`src/rtl/w_stream_tx.sv`:
```
// Serializes WIDTH-bit words MSB first onto a single-bit stream.
// Also reports the length of the current run of equal bits, saturating at RUN_LEN.
module w_stream_tx #(
    parameter int WIDTH   = 8,
    parameter int RUN_LEN = 4
) (
    input  logic             clk,
    input  logic             reset,
    input  logic [WIDTH-1:0] data_in,
    input  logic             data_valid,
    output logic             data_ready,
    output logic             w,
    output logic             w_valid,
    output logic [2:0]       run_len,
    output logic             run_hit
);

    localparam int CW = (WIDTH > 2) ? $clog2(WIDTH) : 1;
    localparam logic [CW-1:0] LAST_IDX = CW'(WIDTH - 1);
    localparam logic [2:0]    RUN_MAX  = 3'(RUN_LEN);

    typedef enum logic {
        IDLE  = 1'b0,
        SHIFT = 1'b1
    } state_t;

    state_t           state_r;
    logic [WIDTH-1:0] sr_r;
    logic [CW-1:0]    cnt_r;

    logic             last_s;
    logic             load_s;
    logic             next_bit_s;
    logic [2:0]       run_next_s;

    // Handshake qualification and the run length the next transmitted bit will carry
    always_comb begin
        last_s     = (state_r == SHIFT) && (cnt_r == LAST_IDX);
        data_ready = (state_r == IDLE) || last_s;
        load_s     = data_valid && data_ready;
        next_bit_s = load_s ? data_in[WIDTH-1] : sr_r[WIDTH-1];
        // A run continues only if the previous cycle actually carried a bit
        if (!w_valid) begin
            run_next_s = 3'd1;
        end else if (next_bit_s != w) begin
            run_next_s = 3'd1;
        end else if (run_len >= RUN_MAX) begin
            run_next_s = RUN_MAX;
        end else begin
            run_next_s = run_len + 3'd1;
        end
    end

    assign run_hit = (run_len == RUN_MAX);

    // Transmit FSM: word capture, shifting, and registered stream outputs
    always_ff @(posedge clk or posedge reset) begin
        if (reset) begin
            state_r <= IDLE;
            sr_r    <= '0;
            cnt_r   <= '0;
            w       <= 1'b0;
            w_valid <= 1'b0;
            run_len <= 3'd0;
        end else begin
            case (state_r)
                IDLE: begin
                    if (load_s) begin
                        state_r <= SHIFT;
                        sr_r    <= {data_in[WIDTH-2:0], 1'b0};
                        cnt_r   <= CW'(0);
                        w       <= data_in[WIDTH-1];
                        w_valid <= 1'b1;
                        run_len <= run_next_s;
                    end else begin
                        w       <= 1'b0;
                        w_valid <= 1'b0;
                        run_len <= 3'd0;
                    end
                end
                SHIFT: begin
                    if (load_s) begin
                        // Back-to-back word: the MSB follows the previous LSB with no gap
                        sr_r    <= {data_in[WIDTH-2:0], 1'b0};
                        cnt_r   <= CW'(0);
                        w       <= data_in[WIDTH-1];
                        w_valid <= 1'b1;
                        run_len <= run_next_s;
                    end else if (last_s) begin
                        state_r <= IDLE;
                        sr_r    <= '0;
                        cnt_r   <= CW'(0);
                        w       <= 1'b0;
                        w_valid <= 1'b0;
                        run_len <= 3'd0;
                    end else begin
                        sr_r    <= {sr_r[WIDTH-2:0], 1'b0};
                        cnt_r   <= cnt_r + CW'(1);
                        w       <= sr_r[WIDTH-1];
                        w_valid <= 1'b1;
                        run_len <= run_next_s;
                    end
                end
                default: begin
                    state_r <= IDLE;
                    sr_r    <= '0;
                    cnt_r   <= CW'(0);
                    w       <= 1'b0;
                    w_valid <= 1'b0;
                    run_len <= 3'd0;
                end
            endcase
        end
    end

endmodule

```
`config.mk`:
```
export PLATFORM = ihp-sg13g2
export DESIGN_NAME = w_stream_tx
export DESIGN_NICKNAME = d
export VERILOG_FILES = /design/src/rtl/w_stream_tx.sv
export SDC_FILE = /design/constraint.sdc
export NUM_CORES = 1
export LEC_CHECK = 0
export BUFFER_PORTS_ARGS = -buffer_cell sg13g2_buf_2
export CORE_AREA = 17 17 80 83
export CTS_BUF_LIST = sg13g2_buf_16
export DETAILED_ROUTE_END_ITERATION = 16
export DIE_AREA = 0 0 97 100
export PLACE_DENSITY_LB_ADDON = 0.2
export SLEW_MARGIN = 20
export SYNTH_ARGS = -nofsm -noshare
export SYNTH_HDL_FRONTEND = slang
export SYNTH_SLANG_ARGS = --single-unit
```
`constraint.sdc`:
```
create_clock -name clk -period 1 [get_ports clk]
set_input_delay 0.2 -clock clk [delete_from_list [all_inputs] [get_ports clk]]
set_output_delay 0.2 -clock clk [all_outputs]
set_load 0.02 [all_outputs]
```
==> reports/qor.csv, run 1 <==
stage,metric,value,unit
run_status,status,finished clean,
logic_synthesis,synth_nets,94,
die,num_rows,16,
global_route,grt_max_degree,9,
die,dieWidth,97,µm
pwr,power_leakage,135,nW
detailed_routing,avgViaCountPerCell,5.68,
die,start_util,37.5,%
worst_setup_path,cp-end-kind,output pin,
final_layout,area_growth,28.2,%
logic_synthesis,ys_seq_area_share,51.9,%
logic_synthesis,synth_top_area_share,51.9,%
logic_synthesis,synth.area.top_cells,"dfrbpq_1 (52%), o21ai_1 (8.3%), a22oi_1 (6.1%), a21oi_1 (5.8%), and2_1 (5.1%)",
logic_synthesis,yosys-top-cells-count,"dfrbpq_1 (15), o21ai_1 (13), a21oi_1 (9), a22oi_1 (8), and2_1 (8)",
detailed_routing,wl,2.53,mm
sta,hold_viol_final,0,
sta,setup_ws,0.0928,ns
pwr,p_int,2.16,mW
worst_setup_path,crit_chain,nand3_1 -> and2_1 -> inv_1 -> buf_2,
logic_synthesis,synth_flop_cell,dfrbpq_1,
detailed_routing,wire_per_inst,22.4,µm
logic_synthesis,yosys_register_bits,15,
final_layout,diodes,0,
sta,drv_slew,0,
pwr,p_sw,0.670,mW
pwr,power_frac_seq,45.0,%
logic_synthesis,ys_warn_count,1,
pwr,power_frac_comb,21.6,%
clock_network,worstSkewPairLatency,0.13,ns
die,ioPinCount,18,
die,die_h,100,µm
pwr,p_clk_share,33.4,%
place,io_buffers,17,
clock_network,cts_tree,built,
detailed_routing,drt_iter0_markers,49,
logic_synthesis,synthesis.area,1420,µm²
detailed_routing,highest-signal-layer,Metal4,
logic_synthesis,synthMostInstantiatedCell,dfrbpq_1,
die,nWellTaps,0,
global_route,grt_pass1_vias,706,
sta,period_minus_slack,0.907,ns
sta,slew-limit-headroom,92.0,%
worst_setup_path,cp.required,0.80,ns
clock_network,ctsHtreeMaxLevel,2,
die,dieArea,9700,µm²
global_route,globalRouteOverflowTotal,0,
logic_synthesis,syn_avg_cell_area,17.1,µm²
detailed_routing,metal3_length,1.13,mm
detailed_routing,route.detailed.drc,0,
detailed_routing,drt-metal2-wl,1.36,mm
final_layout,drive_gt1_share,23.0,%
place,place.gp.congestion,0.465,
logic_synthesis,synth.largest_area_cell,dfrbpq_1,
worst_setup_path,slowest_delay,0.20,ns
global_route,grt_pass1_wl,4.32,mm
clock_network,clk_pin_slew_worst_paths,0.02,ns
worst_setup_path,cp.arrival,0.71,ns
clock_network,cts_buffers,5,
detailed_routing,num_vias,642,
sta,finalSetupViolations,0,
logic_synthesis,synth_comb_area_leader,compound AO/OA/AOI/OAI gates,
clock_network,cts.sinks,15,
worst_setup_path,path_max_fanout,4,
run,maxCapViolations,0,
min_path,hold_path.class,input port to flip-flop,
logic_synthesis,synth_compound_area_share,21.1,%
final_layout,final_cells,113,
worst_setup_path,critPathLaunchType,flip-flop,
die,coreArea,3770,µm²
place,dp_cells,106,
sta,finalSetupTns,0,ns
place,post_dp_cell_area,1570,µm²
global_route,grtUsageTotal,4.39,%
worst_setup_path,worst_path_max_delay_cell,dfrbpq_1,
sta,fin_crit_sh,90.7,%
final_layout,fin_area,1820,µm²
sta,fin_worst_skew,0.000392,ns
logic_synthesis,synth_cells,83,
logic_synthesis,synthXorXnorAreaFrac,4.10,%
clock_network,root_buffer,buf_16,
detailed_routing,dr.pass1.iters,3,
worst_setup_path,critPathTopFamily,simple AND/OR/NAND/NOR gates,
logic_synthesis,ys_types,19,
place,post-place-ws,0.0898,ns
detailed_routing,drtAntennaViolNets,0,
detailed_routing,metal4WireLength,28,µm
worst_setup_path,crit_type,flip-flop to output pin,
final_layout,nets,125,
pwr,power_density,1560,nW/µm²
worst_setup_path,path_buf_inv,2,
pwr,ir_drop,5.14,mV
logic_synthesis,synth-simple-area-share,14.3,%
logic_synthesis,synth_mux_area_share,1.28,%
final_layout,fin_util,48.1,%
pwr,power_switching_share,23.7,%
global_route,antenna_found_initial,0,
place,hpwl,1.92,mm
sta,fmax,1.10,GHz
clock_network,cts_buffer_depth,2,
sta,drv_fanout,0,
sta,rsz0062_at_grt,no,
sta,worst_pin_slew,0.200,ns
==> tightest hold or removal path, cell delays in order <==
cell and delay (ns):
buf_2 0.06, nand2_1 0.03, o21ai_1 0.05
==> layout make-up <==
type / instances / area, µm²
Timing Repair Buffer: 28 / 236
Clock inverter: 1 / 5.44
Fill cell: 229 / 1960
Inverter: 6 / 32.7
Multi-Input combinational cell: 58 / 579
Sequential cell: 15 / 737
Clock buffer: 5 / 227
==> layout by cell type (no fill, tap or decap), types with 4 or more instances in the layout <==
master	instances
a21oi_1	9
o21ai_1	13
a22oi_1	8
dfrbpq_1	14
buf_16	5
inv_1	7
buf_1	10
xnor2_1	4
and2_1	8
nand2_1	5
buf_2	18
==> cell families (layout without fill, tap and decap cells) <==
group	Yosys count	in the layout
compound gates	31	31
xor+xnor	4	4
buf+inv	10	40
flops	15	15
mux	1	1
simple gates	22	22
==> flip-flops by register name, indices dropped and copies added (netlist names) <==
| name | count |
|---|---|
| run_len | 3 |
| sr_r | 7 |
| state_r | 1 |
| cnt_r | 3 |
| w | 1 |
==> layer usage <==
layer | GRT usage (%) | up-vias
Metal4 | 0 | 0
Metal1 | - | 363
Metal5 | 0 | -
Metal3 | 7.22 | 7
Metal2 | 10.9 | 272
==> through the flow <==
step	power, mW	hold slack, ns
after floorplan	1.72	0.283
after global placement	1.88	0.310
after detailed placement	1.89	0.306
after CTS	2.85	0.249
after global routing	2.99	0.262
final	2.83	0.250
==> power by group through the flow <==
stage,Clock [mW],Combinational [mW],Sequential (mW)
detailed placement,0,0.613,1.28
floorplan,0,0.425,1.29
global placement,0,0.608,1.28
CTS,0.959,0.617,1.27
global route,0.992,0.698,1.30
finish,0.944,0.612,1.27
==> repair_timing <==
| action | in CTS | in global routing |
|---|---|---|
| hold buffers | 0 | 0 |
| setup buffers | 1 | 0 |
| resized for setup | 0 | 1 |
| setup endpoints to repair | 1 | 1 |
| pin swaps | 1 | 1 |
==> path summary, 6_finish.rpt <==
check / endpoint / slack [ns] / cells after the start / startpoint
min reg2reg: cnt_r[2] / 0.31 / 1 / cnt_r[2]
max reg2reg: run_len[0] / 0.17 / 5 / cnt_r[2]
max in group asynchronous: state_r / 0.42 / 3 / reset
min in group asynchronous: sr_r[1] / 0.32 / 2 / reset
max: data_ready / 0.09 / 4 / cnt_r[2]
min: sr_r[1] / 0.25 / 3 / data_in[0]
Power figures use the tool's default switching activity.
==> run 2: changes to the inputs <==
--- a/config.mk
+++ b/config.mk
@@ -7,7 +7,6 @@
 export LEC_CHECK = 0
 export BUFFER_PORTS_ARGS = -buffer_cell sg13g2_buf_2
 export CORE_AREA = 17 17 80 83
-export CTS_BUF_LIST = sg13g2_buf_16
 export DETAILED_ROUTE_END_ITERATION = 16
 export DIE_AREA = 0 0 97 100
 export PLACE_DENSITY_LB_ADDON = 0.2
==> constraint.sdc (replaced) <==
create_clock -name clk -period 1 [get_ports clk]
set_input_delay 0.2 -clock clk [delete_from_list [all_inputs] [get_ports clk]]
set_output_delay 0.2 -clock clk [all_outputs]
set_load 0.005 [all_outputs]
==> reports/qor.csv, run 2 (synthesized netlist as in run 1, its figures left out) <==
stage,metric,value,unit,change
min_path,hold_path.class,input port to flip-flop,,unchanged
worst_setup_path,crit_type,flip-flop to output pin,,unchanged
clock_network,cts_buffer_depth,2,,unchanged
clock_network,cts.sinks,15,,unchanged
pwr,power_density,1260,nW/µm²,was 1560 nW/µm²
run,maxCapViolations,0,,unchanged
detailed_routing,avgViaCountPerCell,5.70,,was 5.68
global_route,antenna_found_initial,0,,unchanged
pwr,ir_drop,3.85,mV,was 5.14 mV
sta,hold_viol_final,0,,unchanged
clock_network,clk_pin_slew_worst_paths,0.05,ns,was 0.02 ns
die,die_h,100,µm,unchanged
pwr,p_sw,0.546,mW,was 0.670 mW
sta,fmax,1.08,GHz,was 1.10 GHz
final_layout,diodes,0,,unchanged
final_layout,area_growth,17.2,%,was 28.2%
run_status,status,finished clean,,unchanged
final_layout,nets,128,,was 125
pwr,power_frac_comb,28.6,%,was 21.6%
pwr,power_switching_share,26.1,%,was 23.7%
detailed_routing,wire_per_inst,21.5,µm,was 22.4 µm
final_layout,fin_util,44.0,%,was 48.1%
final_layout,largest_reg_flops,7,,unchanged
clock_network,cts_buffers,5,,unchanged
die,coreArea,3770,µm²,unchanged
global_route,grtUsageTotal,4.05,%,was 4.39%
detailed_routing,wl,2.49,mm,was 2.53 mm
worst_setup_path,cp.arrival,0.73,ns,was 0.71 ns
worst_setup_path,crit_chain,nand3_1 -> and2_1 -> inv_1 -> buf_2,,unchanged
detailed_routing,route.detailed.drc,0,,unchanged
detailed_routing,drt-metal2-wl,1.31,mm,was 1.36 mm
worst_setup_path,cp.required,0.80,ns,about the same
place,io_buffers,17,,unchanged
sta,worst_pin_slew,0.187,ns,was 0.200 ns
worst_setup_path,cp-end-kind,output pin,,unchanged
place,post_dp_cell_area,1570,µm²,about the same
sta,hold_slack,0.188,ns,was 0.250 ns
die,ioPinCount,18,,unchanged
sta,period_minus_slack,0.926,ns,was 0.907 ns
sta,finalSetupTns,0,ns,unchanged
sta,slew-limit-headroom,92.5,%,was 92.0%
place,hpwl,1.90,mm,was 1.92 mm
final_layout,nFillCells,242,,was 229
clock_network,root_buffer,buf_2,,was buf_16
global_route,globalRouteOverflowTotal,0,,unchanged
worst_setup_path,critPathTopFamily,flip-flops,,was simple AND/OR/NAND/NOR gates
pwr,power_frac_seq,60.1,%,was 45.0%
worst_setup_path,worst_path_max_delay_cell,dfrbpq_2,,was dfrbpq_1
die,dieWidth,97,µm,unchanged
global_route,grt_max_degree,9,,unchanged
final_layout,fin_area,1660,µm²,was 1820 µm²
global_route,grt_pass1_wl,4.03,mm,was 4.32 mm
sta,drv_slew,0,,unchanged
detailed_routing,dr.pass1.iters,4,,was 3
place,place.gp.congestion,0.461,,was 0.465
sta,finalSetupViolations,0,,unchanged
final_layout,top_register,sr_r,,unchanged
detailed_routing,drt_iter0_markers,24,,was 49
sta,fin_crit_sh,92.6,%,was 90.7%
final_layout,mostFrequentLayoutCells,"buf_2 (24), o21ai_1 (13), dfrbpq_1 (13)",,"was buf_2 (18), dfrbpq_1 (14), o21ai_1 (13)"
pwr,p_int,1.55,mW,was 2.16 mW
worst_setup_path,path_max_fanout,5,,was 4
final_layout,mostFrequentLayoutCell,buf_2,,unchanged
clock_network,cts_tree,built,,unchanged
die,nWellTaps,0,,unchanged
sta,drv_fanout,0,,unchanged
die,dieArea,9700,µm²,unchanged
detailed_routing,metal4WireLength,22,µm,was 28 µm
final_layout,reg_top3,"sr_r x7, cnt_r x3, run_len x3",,unchanged
worst_setup_path,path_buf_inv,2,,unchanged
pwr,p_clk_share,11.3,%,was 33.4%
die,num_rows,16,,unchanged
die,start_util,37.5,%,unchanged
clock_network,worstSkewPairLatency,0.18,ns,was 0.13 ns
detailed_routing,num_vias,661,,was 642
detailed_routing,drtAntennaViolNets,0,,unchanged
pwr,power_leakage,138,nW,was 135 nW
pwr,total_power,2.09,mW,was 2.83 mW
global_route,grt_pass1_vias,658,,was 706
worst_setup_path,critPathLaunchType,flip-flop,,unchanged
clock_network,hold_buffers,0,,unchanged
worst_setup_path,slowest_delay,0.21,ns,was 0.20 ns
final_layout,drive_gt1_share,24.1,%,was 23.0%
detailed_routing,metal3_length,1.15,mm,was 1.13 mm
sta,fin_worst_skew,0.00587,ns,was 0.000392 ns
clock_network,ctsHtreeMaxLevel,2,,unchanged
[run 2: changes by cell type in the layout (fill, tap and decap cells not counted), sizes merged]
cell,change
buf,+3
[run 2: metal layers]
metal / up-vias / share of wire [%] / global-route usage [%]
Metal1: 366 / - / -
Metal2: 291 / 53 / 9.86
Metal3: 4 / 46 / 6.76
Metal4: 0 / 0.88 / 0
Metal5: - / 0 / 0
[run 2: what timing repair did]
| item | 4_1_cts | 5_1_grt |
|---|---|---|
| endpoints found under the setup margin | 1 | 1 |
| pin swaps | 1 | 2 |
| setup buffers | 1 | 4 |
| gates resized for setup | 0 | 2 |
| cloned | 0 | 0 |
[run 2: cell type report]
class	count	area (µm²)	share of cell area (%)
Clock buffer	5	45.4	2.73
Multi-Input combinational cell	58	579	34.9
Sequential cell	15	738	44.5
Inverter	6	32.7	1.97
Clock inverter	1	5.44	0.328
Timing Repair Buffer	31	259	15.6
[run 2: tightest hold or removal path: cells and delay by family]
| kind | cells | cell delay, ns |
|---|---|---|
| buf+inv | 1 | 0.06 |
| compound gates | 1 | 0.04 |
| simple gates | 1 | 0.03 |
[run 2: final timing paths]
check	slack (ns)	from	cells past startpoint	to
min	0.19	data_in[0]	3	sr_r[1]
max	0.07	cnt_r[1]	4	data_ready
max reg2reg	0.11	cnt_r[1]	5	sr_r[7]
min reg2reg	0.30	cnt_r[2]	1	cnt_r[2]
max in group asynchronous	0.42	reset	3	cnt_r[0]
min in group asynchronous	0.37	reset	2	run_len[0]
[run 2: metrics by stage]
step                      std cells  setup slack, ns
after floorplan                  83            0.157
after global placement          105           0.0865
after detailed placement        105           0.0627
after CTS                       112           0.0216
after global routing            116         -0.00182
final                           116           0.0740
[run 2: power by group through the flow]
| stage | sequential [mW] | clock [mW] | combinational [mW] |
|---|---|---|---|
| 2_1_floorplan | 1.25 | 0 | 0.410 |
| 3_3_place_gp | 1.27 | 0 | 0.560 |
| 3_5_place_dp | 1.27 | 0 | 0.563 |
| 4_1_cts | 1.26 | 0.244 | 0.570 |
| 5_1_grt | 1.28 | 0.266 | 0.672 |
| 6_report | 1.26 | 0.237 | 0.598 |
==> run 3: changes to the inputs <==
==> constraint.sdc (replaced) <==
create_clock -name clk -period 1 [get_ports clk]
set_input_delay 0.15 -clock clk [delete_from_list [all_inputs] [get_ports clk]]
set_output_delay 0.15 -clock clk [all_outputs]
set_load 0.005 [all_outputs]
==> reports/qor.csv, run 3 (synthesized netlist as in run 1, its figures left out) <==
stage,metric,value,unit,change
run_status,status,finished clean,,unchanged
detailed_routing,wl,2.61,mm,was 2.49 mm
worst_setup_path,path_max_fanout,4,,was 5
clock_network,worstSkewPairLatency,0.18,ns,about the same
final_layout,nFillCells,243,,was 242
clock_network,hold_buffers,0,,unchanged
sta,fin_crit_sh,91.7,%,was 92.6%
worst_setup_path,cp.arrival,0.77,ns,was 0.73 ns
final_layout,nets,126,,was 128
global_route,grtUsageTotal,4.17,%,was 4.05%
global_route,globalRouteOverflowTotal,0,,unchanged
die,nWellTaps,0,,unchanged
final_layout,largest_reg_flops,7,,unchanged
detailed_routing,drt-metal2-wl,1.28,mm,was 1.31 mm
detailed_routing,avgViaCountPerCell,5.91,,was 5.70
clock_network,root_buffer,buf_2,,unchanged
sta,worst_pin_slew,0.144,ns,was 0.187 ns
place,hpwl,1.97,mm,was 1.90 mm
die,dieArea,9700,µm²,unchanged
final_layout,top_register,sr_r,,unchanged
sta,finalSetupViolations,0,,unchanged
sta,drv_fanout,0,,unchanged
min_path,hold_path.class,input port to flip-flop,,unchanged
clock_network,ctsHtreeMaxLevel,2,,unchanged
place,post_dp_cell_area,1580,µm²,was 1570 µm²
sta,finalSetupTns,0,ns,unchanged
detailed_routing,route.detailed.drc,0,,unchanged
detailed_routing,metal4WireLength,85,µm,was 22 µm
detailed_routing,wire_per_inst,22.9,µm,was 21.5 µm
detailed_routing,num_vias,674,,was 661
worst_setup_path,critPathLaunchType,flip-flop,,unchanged
sta,period_minus_slack,0.917,ns,was 0.926 ns
detailed_routing,drt_iter0_markers,57,,was 24
die,coreArea,3770,µm²,unchanged
worst_setup_path,cp-end-kind,output pin,,unchanged
run,maxCapViolations,0,,unchanged
detailed_routing,dr.pass1.iters,4,,unchanged
pwr,ir_drop,12.7,mV,was 3.85 mV
sta,fin_worst_skew,0.00795,ns,was 0.00587 ns
final_layout,fin_area,1660,µm²,about the same
worst_setup_path,crit_type,flip-flop to output pin,,unchanged
global_route,grt_pass1_vias,675,,was 658
worst_setup_path,cp.required,0.85,ns,was 0.80 ns
clock_network,cts.sinks,15,,unchanged
final_layout,reg_top3,"sr_r x7, cnt_r x3, run_len x3",,unchanged
global_route,antenna_found_initial,0,,unchanged
sta,rsz0062_at_grt,no,,
sta,slew-limit-headroom,94.3,%,was 92.5%
global_route,grt_pass1_wl,4.05,mm,was 4.03 mm
die,dieWidth,97,µm,unchanged
clock_network,cts_buffers,5,,unchanged
clock_network,cts_tree,built,,unchanged
final_layout,regArea,738,µm²,unchanged
die,ioPinCount,18,,unchanged
pwr,power_density,1260,nW/µm²,about the same
final_layout,area_growth,17.3,%,was 17.2%
clock_network,clk_pin_slew_worst_paths,0.05,ns,about the same
place,io_buffers,17,,unchanged
final_layout,diodes,0,,unchanged
place,place.gp.congestion,0.468,,was 0.461
global_route,grt_max_degree,9,,unchanged
final_layout,drive_gt1_share,25.4,%,was 24.1%
clock_network,cts_buffer_depth,2,,unchanged
die,start_util,37.5,%,unchanged
sta,fmax,1.09,GHz,was 1.08 GHz
final_layout,mostFrequentLayoutCells,"buf_2 (23), o21ai_1 (13), dfrbpq_1 (13)",,"was buf_2 (24), o21ai_1 (13), dfrbpq_1 (13)"
die,num_rows,16,,unchanged
sta,hold_viol_final,0,,unchanged
pwr,power_leakage,138,nW,about the same
final_layout,mostFrequentLayoutCell,buf_2,,unchanged
final_layout,multi_input_area,581,µm²,was 579 µm²
die,die_h,100,µm,unchanged
detailed_routing,metal3_length,1.24,mm,was 1.15 mm
detailed_routing,drtAntennaViolNets,0,,unchanged
sta,drv_slew,0,,unchanged
run 3: cell types whose count changed in the layout (fill, tap and decap cells not counted), sizes merged:
| cell | delta |
|---|---|
| buf | -2 |
run 3: layout make-up:
type	instances	area share, %
timing repair buffer	29	15.6
sequential	15	44.4
clock buffer	5	2.73
multi-input combinational	58	34.9
clock inverter	1	0.328
inverter	6	1.97
run 3: where the power goes:
part	switching, mW	total (mW)	internal, mW
Clock	0.130	0.232	0.102
Combinational	0.280	0.578	0.297
Sequential	0.141	1.28	1.14
Total	0.551	2.09	1.54
run 3: worst paths after layout:
check / start / to / cells past startpoint / slack [ns]
max in group asynchronous: reset / cnt_r[1] / 3 / 0.54
worst min-delay path: data_in[0] / sr_r[1] / 3 / 0.14
worst max register to register: cnt_r[2] / run_len[0] / 6 / 0.09
worst max-delay path: cnt_r[2] / data_ready / 4 / 0.08
min in group asynchronous: reset / sr_r[1] / 2 / 0.25
worst min register to register: cnt_r[1] / cnt_r[1] / 1 / 0.32
run 3: critical path, stage by stage (launching register included):
cell,delay (ns)
dfrbpq_1,0.22
nand3_1,0.10
and2_2,0.12
inv_1,0.05
buf_2,0.08
run 3: metrics by stage:
| stage | utilization [%] | hold WS, ns | power (mW) | std cells | setup slack, ns |
|---|---|---|---|---|---|
| floorplan | - | 0.246 | 1.66 | 83 | 0.157 |
| global placement | 41.8 | 0.311 | 1.82 | 104 | 0.123 |
| detailed placement | 41.8 | 0.318 | 1.84 | 104 | 0.103 |
| CTS | 43.4 | 0.133 | 2.08 | 111 | 0.00981 |
| global route | 44.0 | 0.137 | 2.21 | 114 | 0.00796 |
| finish | 44.0 | 0.138 | 2.09 | 114 | 0.0827 |
run 3: routing by layer:
layer | vias up | share of wire, % | track usage [%]
Metal5 | - | 0 | 0
Metal4 | 0 | 3.3 | 0
Metal3 | 22 | 48 | 6.95
Metal2 | 289 | 49 | 10.2
Metal1 | 363 | - | -
run 3: what timing repair did:
action	in CTS	in global routing
setup buffers	1	3
resized for setup	1	2
gates cloned	0	0
pin swaps	0	1
endpoints found under the setup margin	1	8
